`src/rtl/nkmd_loader_pkg.sv`:
```
// Shared constants and state encoding for the nkmd boot-time program loader.
package nkmd_loader_pkg;

  localparam logic [7:0] LOADER_MAGIC   = 8'hA5;
  localparam int         BYTES_PER_WORD = 4;

  typedef enum logic [2:0] {
    ST_IDLE   = 3'd0,
    ST_LEN_HI = 3'd1,
    ST_LEN_LO = 3'd2,
    ST_DATA   = 3'd3,
    ST_CSUM   = 3'd4,
    ST_DONE   = 3'd5,
    ST_ERR    = 3'd6
  } loader_state_e;

endpackage

```
`src/rtl/nkmd_word_assembler.sv`:
```
// Shifts host bytes MSB-first into a 32-bit word; flags the 4th byte of each word.
module nkmd_word_assembler
  import nkmd_loader_pkg::*;
(
  input  logic        clk,
  input  logic        rst_n,
  input  logic [7:0]  byte_i,
  input  logic        strobe_i,
  input  logic        clear_i,
  output logic [31:0] word_o,
  output logic        word_done_o
);

  logic [23:0] shift_q;
  logic [1:0]  cnt_q;

  // The completed word includes the byte arriving this cycle, so the top can register it directly.
  assign word_o      = {shift_q, byte_i};
  assign word_done_o = strobe_i & (cnt_q == 2'(BYTES_PER_WORD - 1));

  // NOTE: sequential state uses non-blocking assignments so every flop samples pre-edge values.
  always_ff @(posedge clk or negedge rst_n) begin
    if (!rst_n) begin
      shift_q <= '0;
      cnt_q   <= '0;
    end else if (clear_i) begin
      shift_q <= '0;
      cnt_q   <= '0;
    end else if (strobe_i) begin
      shift_q <= {shift_q[15:0], byte_i};
      cnt_q   <= cnt_q + 2'd1;
    end
  end

endmodule

```
`src/rtl/nkmd_prog_loader.sv`:
```
// Framed-byte program loader for nkmd program RAM; holds the CPU in reset until loaded.
// Define NKMD_PROG_LOADER_CSUM_EN to require a trailing XOR checksum byte.
module nkmd_prog_loader
  import nkmd_loader_pkg::*;
#(
  parameter int ADDR_W = 10
) (
  input  logic              clk,
  input  logic              rst_n,
  input  logic [7:0]        in_data_i,
  input  logic              in_valid_i,
  output logic              in_ready_o,
  input  logic              reload_i,
  output logic              prog_we_o,
  output logic [ADDR_W-1:0] prog_addr_o,
  output logic [31:0]       prog_data_o,
  output logic              cpu_rst_o,
  output logic              done_o,
  output logic              err_o
);

  localparam int CW = ADDR_W + 1;

  loader_state_e     state_q;
  logic [7:0]        len_hi_q;
  logic [15:0]       len_q;
  logic [ADDR_W-1:0] addr_q;
  logic              in_ready_q, prog_we_q, cpu_rst_q, done_q, err_q;
  logic [ADDR_W-1:0] prog_addr_q;
  logic [31:0]       prog_data_q;
`ifdef NKMD_PROG_LOADER_CSUM_EN
  logic [7:0]        csum_q;
`endif

  logic        xfer;
  logic [15:0] len_n;
  logic        len_bad;
  logic        last_word;
  logic        asm_strobe, asm_clear, word_done;
  logic [31:0] word;

  assign xfer      = in_valid_i & in_ready_q;
  assign len_n     = {len_hi_q, in_data_i};
  assign len_bad   = (len_n == 16'd0) || (32'(len_n) > (32'd1 << ADDR_W));
  // Compare one bit wider so N == 2^ADDR_W terminates before the address wraps.
  assign last_word = (({1'b0, addr_q} + CW'(1)) == CW'(len_q));

  // A reload drops any partial word and the byte transferring alongside it.
  assign asm_strobe = xfer & ~reload_i & (state_q == ST_DATA);
  assign asm_clear  = reload_i | (state_q != ST_DATA);

  nkmd_word_assembler u_asm (
    .clk        (clk),
    .rst_n      (rst_n),
    .byte_i     (in_data_i),
    .strobe_i   (asm_strobe),
    .clear_i    (asm_clear),
    .word_o     (word),
    .word_done_o(word_done)
  );

  always_ff @(posedge clk or negedge rst_n) begin
    if (!rst_n) begin
      state_q     <= ST_IDLE;
      len_hi_q    <= '0;
      len_q       <= '0;
      addr_q      <= '0;
      in_ready_q  <= 1'b1;
      prog_we_q   <= 1'b0;
      prog_addr_q <= '0;
      prog_data_q <= '0;
      cpu_rst_q   <= 1'b1;
      done_q      <= 1'b0;
      err_q       <= 1'b0;
`ifdef NKMD_PROG_LOADER_CSUM_EN
      csum_q      <= '0;
`endif
    end else begin
      prog_we_q <= 1'b0;
      if (reload_i) begin
        state_q    <= ST_IDLE;
        in_ready_q <= 1'b1;
        cpu_rst_q  <= 1'b1;
        done_q     <= 1'b0;
        err_q      <= 1'b0;
      end else if (xfer) begin
        unique case (state_q)
          ST_IDLE: if (in_data_i == LOADER_MAGIC) state_q <= ST_LEN_HI;
          ST_LEN_HI: begin
            len_hi_q <= in_data_i;
            state_q  <= ST_LEN_LO;
          end
          ST_LEN_LO: begin
            if (len_bad) begin
              state_q    <= ST_ERR;
              in_ready_q <= 1'b0;
              err_q      <= 1'b1;
            end else begin
              len_q   <= len_n;
              addr_q  <= '0;
              state_q <= ST_DATA;
`ifdef NKMD_PROG_LOADER_CSUM_EN
              csum_q  <= '0;
`endif
            end
          end
          ST_DATA: begin
`ifdef NKMD_PROG_LOADER_CSUM_EN
            csum_q <= csum_q ^ in_data_i;
`endif
            if (word_done) begin
              prog_we_q   <= 1'b1;
              prog_addr_q <= addr_q;
              prog_data_q <= word;
              addr_q      <= addr_q + 1'b1;
              if (last_word) begin
`ifdef NKMD_PROG_LOADER_CSUM_EN
                state_q    <= ST_CSUM;
`else
                state_q    <= ST_DONE;
                in_ready_q <= 1'b0;
                done_q     <= 1'b1;
                cpu_rst_q  <= 1'b0;
`endif
              end
            end
          end
`ifdef NKMD_PROG_LOADER_CSUM_EN
          ST_CSUM: begin
            in_ready_q <= 1'b0;
            if (in_data_i == csum_q) begin
              state_q   <= ST_DONE;
              done_q    <= 1'b1;
              cpu_rst_q <= 1'b0;
            end else begin
              state_q <= ST_ERR;
              err_q   <= 1'b1;
            end
          end
`endif
          default: ;
        endcase
      end
    end
  end

  assign in_ready_o  = in_ready_q;
  assign prog_we_o   = prog_we_q;
  assign prog_addr_o = prog_addr_q;
  assign prog_data_o = prog_data_q;
  assign cpu_rst_o   = cpu_rst_q;
  assign done_o      = done_q;
  assign err_o       = err_q;

endmodule

```
`config.mk`:
```
export PLATFORM = asap7
export DESIGN_NAME = nkmd_prog_loader
export DESIGN_NICKNAME = d
export VERILOG_FILES = /design/src/rtl/nkmd_loader_pkg.sv /design/src/rtl/nkmd_word_assembler.sv /design/src/rtl/nkmd_prog_loader.sv
export SDC_FILE = /design/constraint.sdc
export NUM_CORES = 1
export LEC_CHECK = 0
export ABC_CLOCK_PERIOD_IN_PS = 490
export BUFFER_PORTS_ARGS = -buffer_cell BUFx4_ASAP7_75t_R
export CAP_MARGIN = 20
export CORE_ASPECT_RATIO = 0.8
export CORE_MARGIN = 1
export CORE_UTILIZATION = 25
export CORNER = TC
export DETAILED_ROUTE_END_ITERATION = 10
export PLACE_DENSITY = 0.53
export SYNTH_ARGS = -nofsm -noshare
export SYNTH_HDL_FRONTEND = slang
export SYNTH_SLANG_ARGS = --single-unit
```
`constraint.sdc`:
```
# times in ps, capacitances in fF
create_clock -name clk -period 490 [get_ports clk]
set_input_delay 24.5 -clock clk [delete_from_list [all_inputs] [get_ports clk]]
set_output_delay 24.5 -clock clk [all_outputs]
set_load 1 [all_outputs]
```
=== Word level (Yosys, flattened, before mapping) ===
Cells that the tools add are included.

* Add/sub/neg operators: 3
* Mux-type cells: 36
* Eq/ne operators: 13
* Bitwise logic cells: 7
* Reduce and logical (&&, ||, !) cells: 21
* Magnitude comparators: 1

{| class="wikitable"
|+ Operator list
! cell !! count
|-
| $mux W24 || 2
|-
| $mux W1 || 21
|-
| $mux W10 || 2
|-
| $pmux W10 S2 || 1
|-
| $mux W3 || 6
|-
| $gt A16 B11 Y1 const B || 1
|-
| $logic_not A16 Y1 || 1
|-
| $reduce_bool A2 Y1 || 8
|-
| $reduce_and A5 Y1 || 3
|-
| $pmux W3 S4 || 1
|-
| $reduce_and A4 Y1 || 3
|-
| $add A10 B1 Y11 const B || 1
|-
| $eq A11 B11 Y1 || 1
|-
| $add A10 B1 Y10 const B || 1
|-
| $ne A3 B3 Y1 const B || 3
|-
| $eq A8 B8 Y1 const B || 1
|-
| $eq A3 B2 Y1 const B || 2
|-
| $ne A3 B2 Y1 const B || 2
|-
| $reduce_and A3 Y1 || 2
|-
| $reduce_bool A5 Y1 || 1
|-
| $and A1 B1 Y1 || 4
|-
| $mux W2 || 2
|-
| $eq A3 B1 Y1 const B || 1
|-
| $logic_not A3 Y1 || 1
|-
| other kinds (9) || 10
|}

* Word-level logic and storage cells: 94
* Bits of input ports: 12
* Output and inout port bits: 47
* Register bits after elaboration: 105

=== Depth between registers and ports, before layout ===
Gate-level depths: netlist of the first run.

* Depth in word-level cells: 8
* Mapped depth: 9

=== Hierarchy ===
Synthesis of the first run repeated with hierarchy kept, for this count alone.

* Cell total of the unflattened synthesis: 545
* Area total of the unflattened synthesis: 79.096 µm²

{| class="wikitable"
|+ By module, submodules not included
! module !! cells an instance !! area each (µm²) !! instances
|-
| nkmd_prog_loader || 421 || 60.638 || 1
|-
| nkmd_word_assembler || 124 || 18.458 || 1
|}

=== Worst setup path after synthesis of the first run ===
Ideal clock, no wire load.

* Path kind: reg2reg
* From: register addr_q[1]
* To: register in_ready_q (netlist: in_ready_o)
* Setup slack: 113.1 ps
* Stages on the path, launching flop included: 9
* Buffers on the path: 1
* Arrival: 368.4 ps
* Required time: 481.6 ps
* Cell sequence: DFFASRHQNx1 > OR4x1 > BUFx6f > OR3x1 > XNOR2x1 > OR5x1 > OR5x1 > AO221x1 > AO21x2

* Cells in the longest elaborated chain, start to end: 4

{| class="wikitable"
|+ RTL lines
! element !! RTL line !! text
|-
| from (decl) || nkmd_prog_loader.sv:27 || <nowiki>logic [ADDR_W-1:0] addr_q;</nowiki>
|-
| from (signal assigned) || nkmd_prog_loader.sv:115 || <nowiki>addr_q <= addr_q + 1'b1;</nowiki>
|-
| $add A10 B1 Y11 || nkmd_prog_loader.sv:46 || <nowiki>assign last_word = (({1'b0, addr_q} + CW'(1)) == CW'(len_q));</nowiki>
|-
| $eq A11 B11 Y1 || nkmd_prog_loader.sv:46 ||
|-
| $ne A3 B3 Y1 (no line) || -- ||
|-
| $reduce_and A5 Y1 (no line) || -- ||
|-
| to (signal assigned) || nkmd_prog_loader.sv:68 || <nowiki>in_ready_q <= 1'b1;</nowiki>
|-
| to (signal assigned) || nkmd_prog_loader.sv:82 || <nowiki>in_ready_q <= 1'b1;</nowiki>
|-
| to (signal assigned) || nkmd_prog_loader.sv:96 || <nowiki>in_ready_q <= 1'b0;</nowiki>
|-
| to (decl) || nkmd_prog_loader.sv:28 || <nowiki>logic in_ready_q, prog_we_q, cpu_rst_q, done_q, err_q;</nowiki>
|}

Every way passes these cells.
A chain may end at the register's enable or synchronous reset.

=== Final worst setup path of the first run ===
* From: register addr_q[0]
* To: register state_q[2]

* Cells in the longest elaborated chain, start to end: 4

{| class="wikitable"
|+ RTL lines
! element !! RTL line !! text
|-
| $add A10 B1 Y11 || nkmd_prog_loader.sv:46 ||
|-
| $eq A11 B11 Y1 || nkmd_prog_loader.sv:46 ||
|-
| $ne A3 B3 Y1 (no line) || -- ||
|-
| $reduce_and A5 Y1 (no line) || -- ||
|-
| to (signal assigned) || nkmd_prog_loader.sv:64 || <nowiki>state_q <= ST_IDLE;</nowiki>
|-
| to (signal assigned) || nkmd_prog_loader.sv:81 || <nowiki>state_q <= ST_IDLE;</nowiki>
|-
| to (signal assigned) || nkmd_prog_loader.sv:88 || <nowiki>ST_IDLE: if (in_data_i == LOADER_MAGIC) state_q <= ST_LEN_HI;</nowiki>
|-
| to (decl) || nkmd_prog_loader.sv:24 || <nowiki>loader_state_e state_q;</nowiki>
|}

Every way passes these cells.

==> results by group, run 1 <==
GRT
  • GRT Overall Usage: 0.0536
  • Pin count of the biggest net entering global routing: 87
  • Global-route wire length before repair: 2460 um
  • Vias in the first global route: 4,282
  • Congestion Overflow GR: 0

Yosys
  • Simple-Gate Fraction of Synth Area: 0.182
  • Post-synthesis compound-gate area fraction: 0.175
  • YS warnings: 1
  • Synthesized cell area: 75.0 um^2
  • Adder-cell share of the synthesized area: 0
  • Syn Inst Count: 507
  • #FFs+latches synth: 105
  • Avg Synthesized Cell Area: 0.148 um^2
  • XOR/XNOR share of the synthesized area: 0.0344
  • Yosys cell types: 28
  • Post-synthesis sequential area ratio: 0.531
  • Largest family of logic cells by synthesized area: simple AND/OR/NAND/NOR gates

Timing
  • Peak Freq: 2420 MHz
  • Final Critical Period: 413 ps
  • Final setup margin: 77.3 ps
  • Final count of negative-setup-slack endpoints: 0
  • RSZ-0062 raised after global routing: no
  • Worst Skew: 4.68 ps
  • Max-slew headroom: 0.257
  • Worst-Margin Slew: 238 ps
  • Fin Setup TNS: 0 ps
  • Max Slew Vio Count: 0
  • Final Hold Fails: 0
  • Crit share post-route: 0.842

Floorplanning
  • Width of the chip: 21.4 um
  • Row cnt: 57
  • Die Y: 17.5 um
  • Initial Util: 0.252
  • Ports: 59
  • Die Area: 374 um^2
  • Core region area: 298 um^2

Clock network
  • CTS tree: done
  • CTS Buf Count: 9
  • Setup Buffers After CTS: 0
  • Root Driver: BUFx4
  • Number of gates resized after CTS: 0
  • Worst-path clk slew: 29 ps
  • Worst-Skew Late Latency: 69 ps
  • CTS Sinks: 105
  • Longest Clk Path Bufs: 2
  • H-Tree Depth: 3

Cells and area
  • Fin util: 0.303
  • Multi-input logic area: 29.4 um^2
  • Final Net Count: 683
  • P&R area growth vs syn: 20.0%
  • Most frequent cells in the layout: DFFASRHQNx1, TIEHIx1, INVx1
  • Ant. Diodes: 0
  • Final Cell Area: 90.0 um^2
  • Ratio of cells with drive above 1 in the final layout: 0.313
  • Fill count: 1,379
  • Register area: 39.8 um^2

Status
  • Status: finished, final reports clean

Drt
  • M4 WL: 128 um
  • M3 Wirelength: 679 um
  • Remaining DRCs: 0
  • Via Count: 4,906
  • Pre-antenna DRT Iters: 3
  • Vias per std cell: 6.22
  • DR iter-0 viols: 150
  • Avg WL per Cell: 2.05 um
  • Routed length on M2: 781 um
  • Routed Antenna Nets: 0
  • Final WL: 1620 um

Setup path
  • Crit path launch type: flip-flop
  • Data arrival time of the worst path: 466 ps
  • Buffers & Inverters on Critical Path: 0
  • Critical-path cell list: OR4x1 -> OR3x1 -> XNOR2x1 -> OR5x1 -> OR5x1 -> AOI21x1 -> OA22x2
  • R2r startpoint: addr_q[0]
  • Most used cell, CP: OR5x1
  • Crit-path max FO: 9
  • Worst R2R Setup Slack: 77 ps
  • Worst Setup End Kind: flip-flop
  • Worst path max stage delay: 86 ps
  • Critical path's top delay family: simple AND/OR/NAND/NOR gates
  • R2r endpoint: state_q[2]
  • Worst-case reg-to-reg path depth: 7
  • Setup CP Type: reg -> reg
  • Slowest CP cell: DFFASRHQNx1
  • Critical Path RT: 543 ps

Power
  • Peak supply drop: 1.89 mV
  • Total power: 545 uW
  • Power per cell area: 6050 nW/um^2
  • Switching portion of total power: 0.351
  • Clk pwr share: 0.282
  • Internal Power: 353 uW
  • Sequential share of power: 0.452
  • P_sw: 191 uW
  • Leak: 0.0730 uW
  • Logic gate share of total power: 0.266

Placed design
  • Pre-CTS setup slack: 84.7 ps
  • HPWL after DPL: 1080 um
  • Port bufs: 58
  • Placer Congestion: 0.545
  • Dpl cell area: 86.9 um^2

Min path
  • Worst hold path type: in -> async

Job
  • Max-cap violations: 0
[synth_stat cells]
cell / number / area share
AND2x2: 16 / 0.019
NOR3x1: 1 / 0.0021
BUFx6f: 2 / 0.0039
NAND2x1: 74 / 0.086
XNOR2x1: 1 / 0.0023
OAI21x1: 9 / 0.014
OA22x2: 1 / 0.0019
AO21x1: 25 / 0.029
AND3x1: 10 / 0.012
DFFASRHQNx1: 105 / 0.53
TIEHIx1: 1 / 0.00058
OA21x2: 54 / 0.073
AO221x1: 3 / 0.0058
AO21x2: 1 / 0.0014
OA211x2: 28 / 0.044
NOR2x1: 19 / 0.022
BUFx2: 28 / 0.027
XOR2x2: 7 / 0.015
NAND3x1: 1 / 0.0021
OR2x2: 2 / 0.0023
OR4x1: 10 / 0.014
AND5x1: 1 / 0.0016
OR5x1: 3 / 0.0047
INVx1: 79 / 0.046
AND4x1: 2 / 0.0027
XNOR2x2: 8 / 0.017
AOI21x1: 4 / 0.0062
OR3x1: 12 / 0.014
[sequential cells by signal (all words and copies together) (netlist names)]
register       flops
prog_data_o       32
u_asm.shift_q     24
len_q             11
addr_q            10
prog_addr_o       10
len_hi_q           8
state_q            3
u_asm.cnt_q        2
cpu_rst_o          1
done_o             1
err_o              1
in_ready_o         1
prog_we_o          1
[power groups by stage]
stage | registers, uW | logic [uW] | clock network (uW)
CTS | 246 | 145 | 158
global route | 248 | 154 | 166
finish | 246 | 145 | 154
floorplan | 240 | 135 | 0
global placement | 253 | 142 | 0
detailed placement | 252 | 143 | 0
[worst max path at each step]
stage / start / cells past startpoint / slack, ps / end
finish: addr_q[0] / 7 / 77 / state_q[2]
floorplan: addr_q[1] / 8 / 113 / in_ready_o
detailed placement: addr_q[0] / 7 / 85 / state_q[2]
global placement: addr_q[0] / 7 / 89 / state_q[2]
CTS: addr_q[0] / 7 / 77 / state_q[2]
global route: addr_q[0] / 7 / 67 / state_q[2]
[metrics by stage]
step / std cells / hold WS (ps)
2_1_floorplan: 611 / -2.17
3_3_place_gp: 757 / 54.0
3_5_place_dp: 757 / 53.5
4_1_cts: 785 / 0.0293
5_1_grt: 789 / 0.0408
6_report: 789 / 0.460
[cell families after synthesis]
logic type                after synthesis
buffers and inverters                 109
DFF                                   105
AOI/OAI and AO/OA                     125
and+or+nand+nor                       151
xor gates and xnor gates               16
other                                   1
[layer usage]
metal / GRT usage / part of all wire / vias to the layer above
M1: - / - / 1855
M2: 0.145 / 0.48 / 2789
M3: 0.0879 / 0.42 / 229
M4: 0.0204 / 0.079 / 33
M5: 0.0120 / 0.017 / 0
M6: 0 / 0 / 0
M7: 0 / 0 / -
[layout make-up]
class                      count  area share
tap                          114      0.0369
multi-input combinational    292       0.326
tie                          105      0.0510
clock inverter                 2     0.00227
inverter                      79      0.0384
sequential                   105       0.442
timing repair buffer          79      0.0840
clock buffer                  13      0.0189
[what timing repair did]
action                                  CTS  global route
endpoints found under the hold margin    45             5
hold buffers                             13             4
endpoints found under the setup margin    0             0
No activity file was read; power rests on OpenSTA's default activity.
==> inputs of run 2 (changes only) <==
--- a/config.mk
+++ b/config.mk
@@ -5,7 +5,7 @@
 export SDC_FILE = /design/constraint.sdc
 export NUM_CORES = 1
 export LEC_CHECK = 0
-export ABC_CLOCK_PERIOD_IN_PS = 490
+export ABC_CLOCK_PERIOD_IN_PS = 337
 export BUFFER_PORTS_ARGS = -buffer_cell BUFx4_ASAP7_75t_R
 export CAP_MARGIN = 20
 export CORE_ASPECT_RATIO = 0.8
@@ -13,7 +13,7 @@
 export CORE_UTILIZATION = 25
 export CORNER = TC
 export DETAILED_ROUTE_END_ITERATION = 10
-export PLACE_DENSITY = 0.53
+export PLACE_DENSITY = 0.54
 export SYNTH_ARGS = -nofsm -noshare
 export SYNTH_HDL_FRONTEND = slang
 export SYNTH_SLANG_ARGS = --single-unit
==> constraint.sdc (replaced) <==
# times in ps, capacitances in fF
create_clock -name clk -period 337 [get_ports clk]
set_input_delay 16.85 -clock clk [delete_from_list [all_inputs] [get_ports clk]]
set_output_delay 16.85 -clock clk [all_outputs]
set_load 1 [all_outputs]
==> run 2 against run 1 <==
  * The flow now finishes with violations (setup timing)
  * Maximum frequency rose by 13%
  * First-iteration DRC count fell by 1.3%
  * Sequential share of layout area fell by 1.6 points
  * Worst hold slack improved by 5.9 ps
  * Worst setup slack got worse by 100 ps
  * Critical path type unchanged
  * Critical endpoint unchanged
  * Largest power group unchanged
  * Highest routed layer unchanged
==> results by group, run 2 (synthesis results as in run 1) <==
Status
  • Status: finished with violations
  • Failing checks: setup timing

Timing
  • Final setup margin: -27.1 ps (-104 ps)
  • Fin Setup TNS: -116 ps (-116 ps)
  • Max-slew headroom: 0.333 (+0.0763)
  • Peak Freq: 2750 MHz (+13%)
  • Final hold slack: 6.35 ps (+5.89 ps)
  • Max Slew Vio Count: 0 (unchanged)
  • Worst Skew: 5.23 ps (+0.547 ps)
  • Crit share post-route: 1.08 (+0.238)
  • Worst-Margin Slew: 213 ps (-24.4 ps)
  • RSZ-0062 raised after global routing: yes
  • Final Critical Period: 364 ps (-48.6 ps)
  • Final count of negative-setup-slack endpoints: 6 (+6)
  • Final Hold Fails: 0 (unchanged)

Placed design
  • HPWL after DPL: 1140 um (+5.0%)
  • DP Cell Count: 794 (+4.9%)
  • Dpl cell area: 90.2 um^2 (+3.8%)
  • Placer Congestion: 0.547 (+0.33%)
  • Port bufs: 58 (unchanged)

Drt
  • Avg WL per Cell: 1.97 um (-3.7%)
  • Routed length on M2: 812 um (+4.0%)
  • Via Count: 5,051 (+3.0%)
  • Routed Antenna Nets: 0 (unchanged)
  • Pre-antenna DRT Iters: 3 (unchanged)
  • Vias per std cell: 6.07 (-2.4%)
  • DR iter-0 viols: 148 (-1.3%)
  • M3 Wirelength: 655 um (-3.5%)
  • Final WL: 1640 um (+1.5%)
  • M4 WL: 146 um (+14%)
  • Remaining DRCs: 0 (unchanged)

Power
  • Clk pwr share: 0.251 (-0.031)
  • Peak supply drop: 3.15 mV (+67%)
  • Logic gate share of total power: 0.318 (+0.052)
  • P_sw: 290 uW (+51%)
  • Leak: 0.0799 uW (+9.4%)
  • Sequential share of power: 0.431 (-0.021)
  • Internal Power: 504 uW (+43%)
  • Switching portion of total power: 0.365 (+0.0138)
  • Power per cell area: 8490 nW/um^2 (+40%)

Clock network
  • Longest Clk Path Bufs: 2 (unchanged)
  • CTS Buf Count: 9 (unchanged)
  • H-Tree Depth: 3 (unchanged)
  • Worst-path clk slew: 32 ps (+3 ps)
  • Worst-Skew Late Latency: 70 ps (about the same)
  • CTS Sinks: 105 (unchanged)
  • Root Driver: BUFx4
  • CTS tree: done

Cells and area
  • Max FFs per register: 32 (unchanged)
  • Final Net Count: 726 (+6.3%)
  • Most frequent cells in the layout: DFFASRHQNx1, TIEHIx1, INVx1
  • Post-route insts no fill: 832 (+5.4%)
  • Ant. Diodes: 0 (unchanged)
  • P&R area growth vs syn: 24.6%
  • Final Cell Area: 93.5 um^2 (+3.9%)
  • Ratio of cells with drive above 1 in the final layout: 0.354 (+0.0412)

Setup path
  • Worst Setup End Kind: flip-flop
  • Most used cell, CP: OR4x1
  • Critical path's top delay family: simple AND/OR/NAND/NOR gates
  • Data arrival time of the worst path: 417 ps (-49 ps)
  • Crit path launch type: flip-flop
  • Critical Path RT: 390 ps (-153 ps)
  • Slowest CP cell: DFFASRHQNx1
  • Critical-path cell list: OR4x1 -> BUFx3 -> OA21x2 -> OR4x1 -> AND3x1 -> OR5x1 -> AOI21x1 -> OA22x2
  • Setup CP Type: reg -> reg
  • Crit-path max FO: 6 (-3)
  • Worst path max stage delay: 66 ps (-20 ps)
  • Buffers & Inverters on Critical Path: 1 (+1)

Floorplanning
  • Width of the chip: 21.4 um (unchanged)
  • Ports: 59 (unchanged)
  • Die Area: 374 um^2 (unchanged)
  • Initial Util: 0.252 (unchanged)
  • Die Y: 17.5 um (unchanged)
  • Row cnt: 57 (unchanged)
  • Core region area: 298 um^2 (unchanged)

GRT
  • Vias in the first global route: 4,462 (+4.2%)
  • GRT Overall Usage: 0.0560 (+0.00247)
  • Global-route wire length before repair: 2560 um (+3.9%)
  • Congestion Overflow GR: 0 (unchanged)
  • Pin count of the biggest net entering global routing: 45 (-48%)

Min path
  • Worst hold path type: in -> reg

Job
  • Max-cap violations: 0 (unchanged)
run 2: cell types whose count changed in the layout (fill, tap and decap cells not counted), moves of 2 or more:
cell	previous run	this run
BUFx2	17	20
INVx4	0	2
BUFx10	3	1
BUFx3	3	42
INVx5	2	0
INVx6	0	2
run 2: stage by stage:
step | worst slack [ps] | total power (uW) | util
after floorplan | -24.5 | 546 | -
after global placement | -14.9 | 597 | 0.303
after detailed placement | -19.7 | 597 | 0.303
after CTS | -23.8 | 796 | 0.314
after global routing | -35.5 | 824 | 0.314
final | -27.1 | 794 | 0.314
run 2: repair_timing:
item / CTS / global route
setup buffers: 2 / 1
gates resized for setup: 0 / 0
hold buffers: 19 / 1
pin swaps: 3 / 1
hold endpoints to repair: 74 / 1
setup endpoints to repair: 6 / 6
run 2: power by group through the flow:
stage	Clock (uW)	Sequential, uW	Combinational (uW)
4_1_cts	203	343	250
2_1_floorplan	0	349	197
3_3_place_gp	0	353	244
6_report	199	342	252
3_5_place_dp	0	352	245
5_1_grt	212	345	266
run 2: worst min-delay path, stage by stage:
cell	delay, ps
BUFx2	15
BUFx4	28
OA211x2	32
run 2: routing by layer:
layer / share of wire / vias to the layer above / track usage
M6: 0 / 0 / 0
M5: 0.016 / 0 / 0.0113
M3: 0.40 / 226 / 0.0879
M4: 0.089 / 31 / 0.0208
M2: 0.49 / 2854 / 0.158
M7: 0 / - / 0
M1: - / 1940 / -
run 2: cell type report:
cell class	instances	area [um^2]
fill	1428	204
timing repair buffer	122	11.3
clock buffer	10	1.12
inverter	79	3.46
sequential	105	39.8
clock inverter	5	0.481
tie	105	4.59
tap	114	3.32
multi-input combinational	292	29.4
run 2: path summary, 6_finish.rpt:
kind / cells after the start / endpoint / slack (ps) / from
max reg2reg: 8 / state_q[2] / -27 / addr_q[3]
max: 8 / state_q[2] / -27 / addr_q[3]
min in group asynchronous: 5 / in_ready_o / 19 / rst_n
min reg2reg: 1 / done_o / 58 / done_o
max in group asynchronous: 5 / u_asm.shift_q[19] / 226 / rst_n
min: 3 / u_asm.shift_q[5] / 6 / in_data_i[5]
